## config.mk

```make
export PLATFORM = ihp-sg13g2
export DESIGN_NAME = norm_shift_pipe
export DESIGN_NICKNAME = d
export VERILOG_FILES = /design/src/rtl/norm_shift_pipe_pkg.sv /design/src/rtl/norm_lzc.sv /design/src/rtl/norm_shift_pipe.sv
export SDC_FILE = /design/constraint.sdc
export NUM_CORES = 1
export LEC_CHECK = 0
export ABC_CLOCK_PERIOD_IN_PS = 3210
export BUFFER_PORTS_ARGS = -buffer_cell sg13g2_buf_2
export CAP_MARGIN = 30
export CORE_ASPECT_RATIO = 0.9
export CORE_MARGIN = 20
export CORE_UTILIZATION = 45
export DETAILED_ROUTE_END_ITERATION = 8
export SETUP_SLACK_MARGIN = 0.2
export SYNTH_ARGS = -nofsm -noshare
export SYNTH_HDL_FRONTEND = slang
export SYNTH_HIERARCHICAL = 1
export SYNTH_SLANG_ARGS = --single-unit
```

## constraint.sdc

```tcl
create_clock -name clk -period 3.21 [get_ports clk]
set_input_delay 0.1605 -clock clk [delete_from_list [all_inputs] [get_ports clk]]
set_output_delay 0.1605 -clock clk [all_outputs]
set_load 0.01 [all_outputs]
```

## src/rtl/norm_shift_pipe_pkg.sv

```systemverilog
// Shared width helpers for the normalising shift pipeline.
package norm_shift_pipe_pkg;

    // Width of a leading-zero count for an n-bit fraction (never below 1 bit).
    function automatic int lzc_w(input int n);
        return (n > 1) ? $clog2(n) : 1;
    endfunction

    // The adjusted exponent is one bit wider than the input; it cannot overflow
    // as long as the largest shift (n-1) fits in the input exponent's range.
    function automatic bit exp_w_ok(input int n, input int e);
        return (e >= 2) && (e <= 31) && (longint'(n) <= (longint'(1) << (e - 1)));
    endfunction

endpackage

```

## src/rtl/norm_lzc.sv

```systemverilog
// Combinational leading-zero counter; non-power-of-two widths are padded on the LSB side.
module norm_lzc
    import norm_shift_pipe_pkg::*;
#(
    parameter int C_N = 64
) (
    input  logic [C_N-1:0]          frac,
    output logic [lzc_w(C_N)-1:0]   lzc,
    output logic                    zero
);

    localparam int LW = lzc_w(C_N);
    localparam int P  = 1 << LW;

    logic [P-1:0] pad;

    // LSB-side zeros never affect the count of zeros above the leading one.
    if (P == C_N) begin : g_exact
        assign pad = frac;
    end else begin : g_pad
        assign pad = {frac, {(P - C_N){1'b0}}};
    end

    always_comb begin
        logic found;
        lzc   = '0;
        found = 1'b0;
        for (int i = P - 1; i >= 0; i--) begin
            if (!found && pad[i]) begin
                lzc   = LW'(P - 1 - i);
                found = 1'b1;
            end
        end
    end

    assign zero = ~|frac;

endmodule

```

## src/rtl/norm_shift_pipe.sv

```systemverilog
// Two-stage normaliser: S1 registers the beat and its leading-zero count,
// S2 registers the barrel-shifted fraction and the adjusted exponent.
module norm_shift_pipe
    import norm_shift_pipe_pkg::*;
#(
    parameter int C_N = 64,
    parameter int C_E = 12
) (
    input  logic                    clk,
    input  logic                    rst_n,
    input  logic                    s_valid,
    output logic                    s_ready,
    input  logic                    s_sign,
    input  logic [C_E-1:0]          s_exp,
    input  logic [C_N-1:0]          s_frac,
    output logic                    m_valid,
    input  logic                    m_ready,
    output logic                    m_sign,
    output logic [C_E:0]            m_exp,
    output logic [C_N-1:0]          m_frac,
    output logic [lzc_w(C_N)-1:0]   m_lzc,
    output logic                    m_zero
);

    localparam int LW = lzc_w(C_N);

    if (!exp_w_ok(C_N, C_E)) begin : g_bad_widths
        $fatal(1, "norm_shift_pipe: C_N must not exceed 2**(C_E-1)");
    end

    logic            v1, v2;
    logic            en1, en2;
    logic            sign1, zero1;
    logic [C_E-1:0]  exp1;
    logic [C_N-1:0]  frac1;
    logic [LW-1:0]   lzc1;

    logic [LW-1:0]   lzc0;
    logic            zero0;
    logic [C_N-1:0]  frac_sh;
    logic [C_E:0]    exp_adj;

    assign en2     = ~v2 | m_ready;
    assign en1     = ~v1 | en2;
    assign s_ready = en1 & rst_n;
    assign m_valid = v2;

    norm_lzc #(.C_N(C_N)) u_lzc (
        .frac (s_frac),
        .lzc  (lzc0),
        .zero (zero0)
    );

    always_ff @(posedge clk) begin
        if (!rst_n) begin
            v1    <= 1'b0;
            sign1 <= 1'b0;
            exp1  <= '0;
            frac1 <= '0;
            lzc1  <= '0;
            zero1 <= 1'b0;
        end else if (en1) begin
            v1 <= s_valid;
            if (s_valid) begin
                sign1 <= s_sign;
                exp1  <= s_exp;
                frac1 <= s_frac;
                lzc1  <= lzc0;
                zero1 <= zero0;
            end
        end
    end

    // Barrel shifter: one conditional power-of-two stage per count bit.
    always_comb begin
        frac_sh = frac1;
        for (int k = 0; k < LW; k++) begin
            if (lzc1[k]) begin
                frac_sh = frac_sh << (1 << k);
            end
        end
    end

    assign exp_adj = {exp1[C_E-1], exp1} - {{(C_E + 1 - LW){1'b0}}, lzc1};

    always_ff @(posedge clk) begin
        if (!rst_n) begin
            v2     <= 1'b0;
            m_sign <= 1'b0;
            m_exp  <= '0;
            m_frac <= '0;
            m_lzc  <= '0;
            m_zero <= 1'b0;
        end else if (en2) begin
            v2 <= v1;
            if (v1) begin
                m_sign <= sign1;
                m_zero <= zero1;
                if (zero1) begin
                    m_exp  <= '0;
                    m_frac <= '0;
                    m_lzc  <= '0;
                end else begin
                    m_exp  <= exp_adj;
                    m_frac <= frac_sh;
                    m_lzc  <= lzc1;
                end
            end
        end
    end

endmodule

```

# After elaboration in Yosys (flattened, before gate mapping)
# Index checks and enable logic that the tools add are counted.
# word_totals
out_inout_bits,87
ram_bits,0
romBits,0
mem_count,0
latch_bits,0
elab_cells,283
regBits,171
input_bits,81
# classes
bitwise_logic,5
n_lt_le_gt_ge,0
n_div,0
reduce_logical,130
shift,0
n_eq_ne,0
n_addsub,1
n_mul,0
mux,135
# ops
operator,n
$mux W64,7
$mux W6,33
$mux W5,16
$logic_not A1 Y1,64
$mux W1,64
$reduce_or A64 Y1,1
$logic_and A1 B1 Y1,63
$mux W4,8
$mux W13,1
$sub A12 B7 Y13,1
$mux W3,4
$mux W2,2
$reduce_and A2 Y1,2
$not A1 Y1,2
$or A1 B1 Y1,2
$and A1 B1 Y1,1

# Longest topological paths before layout
# logic_depth
ltp_word,190
ltp_mapped,11
mapped_depth_nobuf,8

# Modules after synthesis
# The synthesis kept the hierarchy.
# modules_own_cells
module,instances,area_each_um2,seq_area_each_um2,cells_per_inst
norm_shift_pipe,1,21829.2,8377.1,1214
norm_lzc,1,1832.4,0.0,190

# Worst setup path after synthesis
# Ideal clock, no wire load.
# synth_timing
path_type,input -> register
startpoint,input port s_frac[63]
endpoint,register lzc1[4]
setup_ns,0.117
path_slack_ns,1.823
arrival_time_ns,1.270
stages,8
required_ns,3.093
path_buffers,0
cell_sequence,or4_2 nor4_2 nand2_2 nor4_2 nand3_1 nand4_1 mux2_1 and2_1
# synth_between
elab_chain_cells,190
elab_cells_between_ends,237
cone_classes,111 x mux; 126 x reduce/logical
# synth_lines
item,line,text
"start, declared",norm_shift_pipe.sv:15,"input logic [C_N-1:0] s_frac,"
$mux W1 (*),norm_lzc.sv:29,if (!found && pad[i]) begin
$logic_not A1 Y1,norm_lzc.sv:29,
$logic_and A1 B1 Y1,norm_lzc.sv:29,
$mux W1 (*),norm_lzc.sv:29,
$logic_not A1 Y1,norm_lzc.sv:29,
$logic_and A1 B1 Y1,norm_lzc.sv:29,
$mux W1 (*),norm_lzc.sv:29,
$logic_not A1 Y1,norm_lzc.sv:29,
[... 175 more ...],-,
$mux W1,norm_lzc.sv:29,
$logic_not A1 Y1,norm_lzc.sv:29,
$logic_and A1 B1 Y1,norm_lzc.sv:29,
$mux W1,norm_lzc.sv:29,
$logic_not A1 Y1,norm_lzc.sv:29,
$logic_and A1 B1 Y1,norm_lzc.sv:29,
$mux W6 (*),norm_lzc.sv:29,
named net lzc0[4],norm_shift_pipe.sv:38,logic [LW-1:0] lzc0;
"end signal, assigned",norm_shift_pipe.sv:68,lzc1 <= lzc0;
"end, declared",norm_shift_pipe.sv:36,logic [LW-1:0] lzc1;
# Mark *: on every way through the listed nets, which the timed path passes. The rest lies on a longest branch.
# A chain may end at the register's enable or synchronous reset.

# Worst setup path in the final report
# layout_timing
startpoint,register lzc1[0]
endpoint,register m_frac[52]
# layout_between
elab_chain_cells,7
# layout_lines
item,line,text
$mux W64 (6 in series),norm_shift_pipe.sv:78,if (lzc1[k]) begin
$mux W64,norm_shift_pipe.sv:99,if (zero1) begin
"end signal, assigned",norm_shift_pipe.sv:105,m_frac <= frac_sh;
"end, declared",norm_shift_pipe.sv:20,"output logic [C_N-1:0] m_frac,"
# Every way passes these cells.

==> out/qor.yml <==
slowest_delay_ns: 0.31
rsz0062_at_grt: "no"
critical_path_arrival_ns: 2.43
path_buf_inv: 7
drv_fanout: 1
power_density_nw_per_um2: 217
fin_ws_ns: 1.04
die_area_um2: 72600
grt_pass1_wl_um: 92800
post_drt_wl_per_cell_um: 34.2
crit_path_end_kind: "flip-flop"
crit_end: "m_frac[52]$_SDFFE_PN0P_"
placed_cells: 1759
cp_slowest_cell: "dfrbpq_1"
post-dp-hpwl_um: 50600
rows: 56
drv_slew: 0
initial_utilization_pct: 46.3
overflow: 0
fp.dieH_um: 258
violations: "max-fanout violations"
grt_start_max_net_pins: 17
grt_use_total_pct: 11.1
io_buffers: 167
synthToLayoutAreaGrowth_pct: 17.3
antenna_found_initial: 0
synth_ff_type: "dfrbpq_1"
hold_path.class: "primary input to flip-flop"
crit_type: "flip-flop to flip-flop"
nWellTaps: 0
yosys.area.top_type_share_pct: 35.4
drive_above_1_share_pct: 13.4
drt-total-wl_um: 62300
startpoint: "lzc1[0]$_SDFFE_PN0P_"
worst_r2r_path_depth: 11
maxCapViolCount: 0
finalSetupViolCount: 0
synth_area_leaders: "dfrbpq_1 (35%), mux2_1 (16%), mux4_1 (10%)"
antenna_cells: 0
fin_skew_ns: 0.00922
routed-wl-metal3_um: 30200
final-hold-violation-count: 0
nNetsFinal: 1893
status: "finished with violations"
cts_setup_buffers: 0
vias: 12100
slew_headroom_pct: 77.3
grt_pass1_vias: 12400
io_pins: 168
cts-root-buf: "buf_8"
gp_congestion: 0.598
cp.depth: 11
synth-seq-cells: 171
max_clock_freq_ghz: 0.460
core_um2: 51100
ir_drop_mv: 8.19
wirelength_metal2_um: 28600
reg2reg_setup_slack_ns: 1.04
path_max_fanout: 8
yosys_warnings: 4
synth.avg_cell_area_um2: 16.9
dr.pass1.iters: 5
drt_iter0_markers: 854
finalInstanceArea_um2: 27700
r2r-start: "lzc1[0]$_SDFFE_PN0P_"
cp.required_ns: 3.47
tritoncts: "done"
worstMarginPinSlew_ns: 0.570
instances_no_fill: 1821
crit_top_cell: "buf_1"
cts_buffers: 49
cp-start-kind: "flip-flop"
drtAntennaViolNets: 0
period_needed_ns: 2.17
yosysSeqAreaShare_pct: 35.4
synthDistinctLibCells: 40
min_period_over_period_pct: 67.7
syn_area_um2: 23700
leakage_nw: 1600
wl_metal4_um: 3460
synth.most_common_cell: "mux2_1"
via_per_inst: 6.62
dpl_cell_area_um2: 26200
place_ws_ns: 1.10
power_mw: 6.03
cts_sinks: 171
drc_errors: 0
cts.path.max_buffers: 3
die_x_um: 282
clk_transition_reported_paths_ns: 0.03
path_cells: "buf_1, buf_1, buf_1, buf_1, buf_1, buf_1, mux2_1, nand2_1, nand4_1, a22oi_1, inv_1"
clock_latency_ns: 0.38
reg2reg_to: "m_frac[52]$_SDFFE_PN0P_"
setup-tns-final_ns: 0
synthTopCellsByCount: "mux2_1 (207), dfrbpq_1 (171), and2_1 (120)"
syn_inst: 1404
cpLargestDelayFamily: "buffers and inverters"
h-tree-depth: 5
yosysTopAreaCell: "dfrbpq_1"
## how the worst min path moves through the flow
stage | slack (ns) | cells after the start | startpoint | endpoint
5_1_grt | 0.001 | 3 | s_exp[4] | exp1[4]$_SDFFE_PN0P_
3_5_place_dp | 0.28 | 2 | m_exp[8]$_SDFFE_PN0P_ | m_exp[8]$_SDFFE_PN0P_
2_1_floorplan | 0.26 | 2 | s_valid | v1$_SDFFE_PN0P_
4_1_cts | 0.01 | 3 | s_exp[6] | exp1[6]$_SDFFE_PN0P_
6_report | 0.04 | 3 | s_exp[5] | exp1[5]$_SDFFE_PN0P_
3_3_place_gp | 0.27 | 2 | m_exp[10]$_SDFFE_PN0P_ | m_exp[10]$_SDFFE_PN0P_
## sequential cells by signal, indices dropped and copies added, names as in the netlist, 6 cells and up
register / count
m_frac: 64
m_lzc: 6
m_exp: 13
frac1: 64
exp1: 12
lzc1: 6
## cells by family after synthesis
| group | after synthesis | synth area share [%] |
|---|---|---|
| AO/OA/AOI/OAI | 297 | 12.9 |
| XOR/XNOR | 12 | 0.736 |
| buffers and inverters | 155 | 6.20 |
| flip-flops | 171 | 35.4 |
| multiplexers | 271 | 26.2 |
| other | 1 | 0.0307 |
| AND/OR/NAND/NOR | 497 | 18.6 |
## placed cells by master (no fill, tap or decap), types with 21 or more instances in the layout
| cell | instances |
|---|---|
| buf_2 | 170 |
| o21ai_1 | 90 |
| nor2b_1 | 21 |
| a221oi_1 | 24 |
| buf_1 | 138 |
| nand3_1 | 25 |
| mux2_1 | 207 |
| and2_1 | 120 |
| buf_8 | 33 |
| nand2b_1 | 27 |
| dfrbpq_1 | 171 |
| nor2_1 | 114 |
| a22oi_1 | 98 |
| inv_1 | 41 |
| a21oi_1 | 72 |
| mux4_1 | 64 |
| nor3_1 | 27 |
| tiehi | 171 |
| nand2_1 | 87 |
## timing repair
item / CTS / global route
hold buffers: 2 / 0
resized for setup: 0 / 0
hold endpoints to repair: 2 / 0
## worst reg2reg max path: cells and delay by family (launching register included)
family                 cells  stage delay (ns)
AO/OA/AOI/OAI              1             0.11
buffers and inverters      7             1.26
flip-flops                 1             0.31
multiplexers               1             0.21
AND/OR/NAND/NOR            2             0.17
## metal layers
metal / global-route usage (%) / part of all wire (%) / up-vias
Metal5: 0 / 0.12 / -
Metal3: 19.2 / 48 / 472
Metal2: 25.7 / 46 / 5580
Metal1: - / - / 5982
Metal4: 0.502 / 5.6 / 18
## final cells by class
cell class / count / area, um^2
clock buffer: 49 / 1500
clock inverter: 11 / 59.9
fill: 2876 / 23400
inverter: 32 / 178
multi-input combinational: 1077 / 13800
sequential: 171 / 8380
tie: 171 / 1240
timing repair buffer: 310 / 2580
## stage by stage
| stage | util [%] | hold WS [ns] |
|---|---|---|
| final | 54.3 | 0.0448 |
| after floorplan | - | 0.264 |
| after detailed placement | 51.2 | 0.278 |
| after global placement | 51.2 | 0.274 |
| after CTS | 54.3 | 0.0121 |
| after global routing | 54.3 | 0.00147 |
## power breakdown
| group | switching (mW) | internal (mW) | total (mW) |
|---|---|---|---|
| Sequential | 0.0718 | 3.00 | 3.07 |
| Clock | 0.732 | 1.49 | 2.22 |
| Combinational | 0.394 | 0.346 | 0.740 |
No activity file was read; power rests on OpenSTA's default activity.
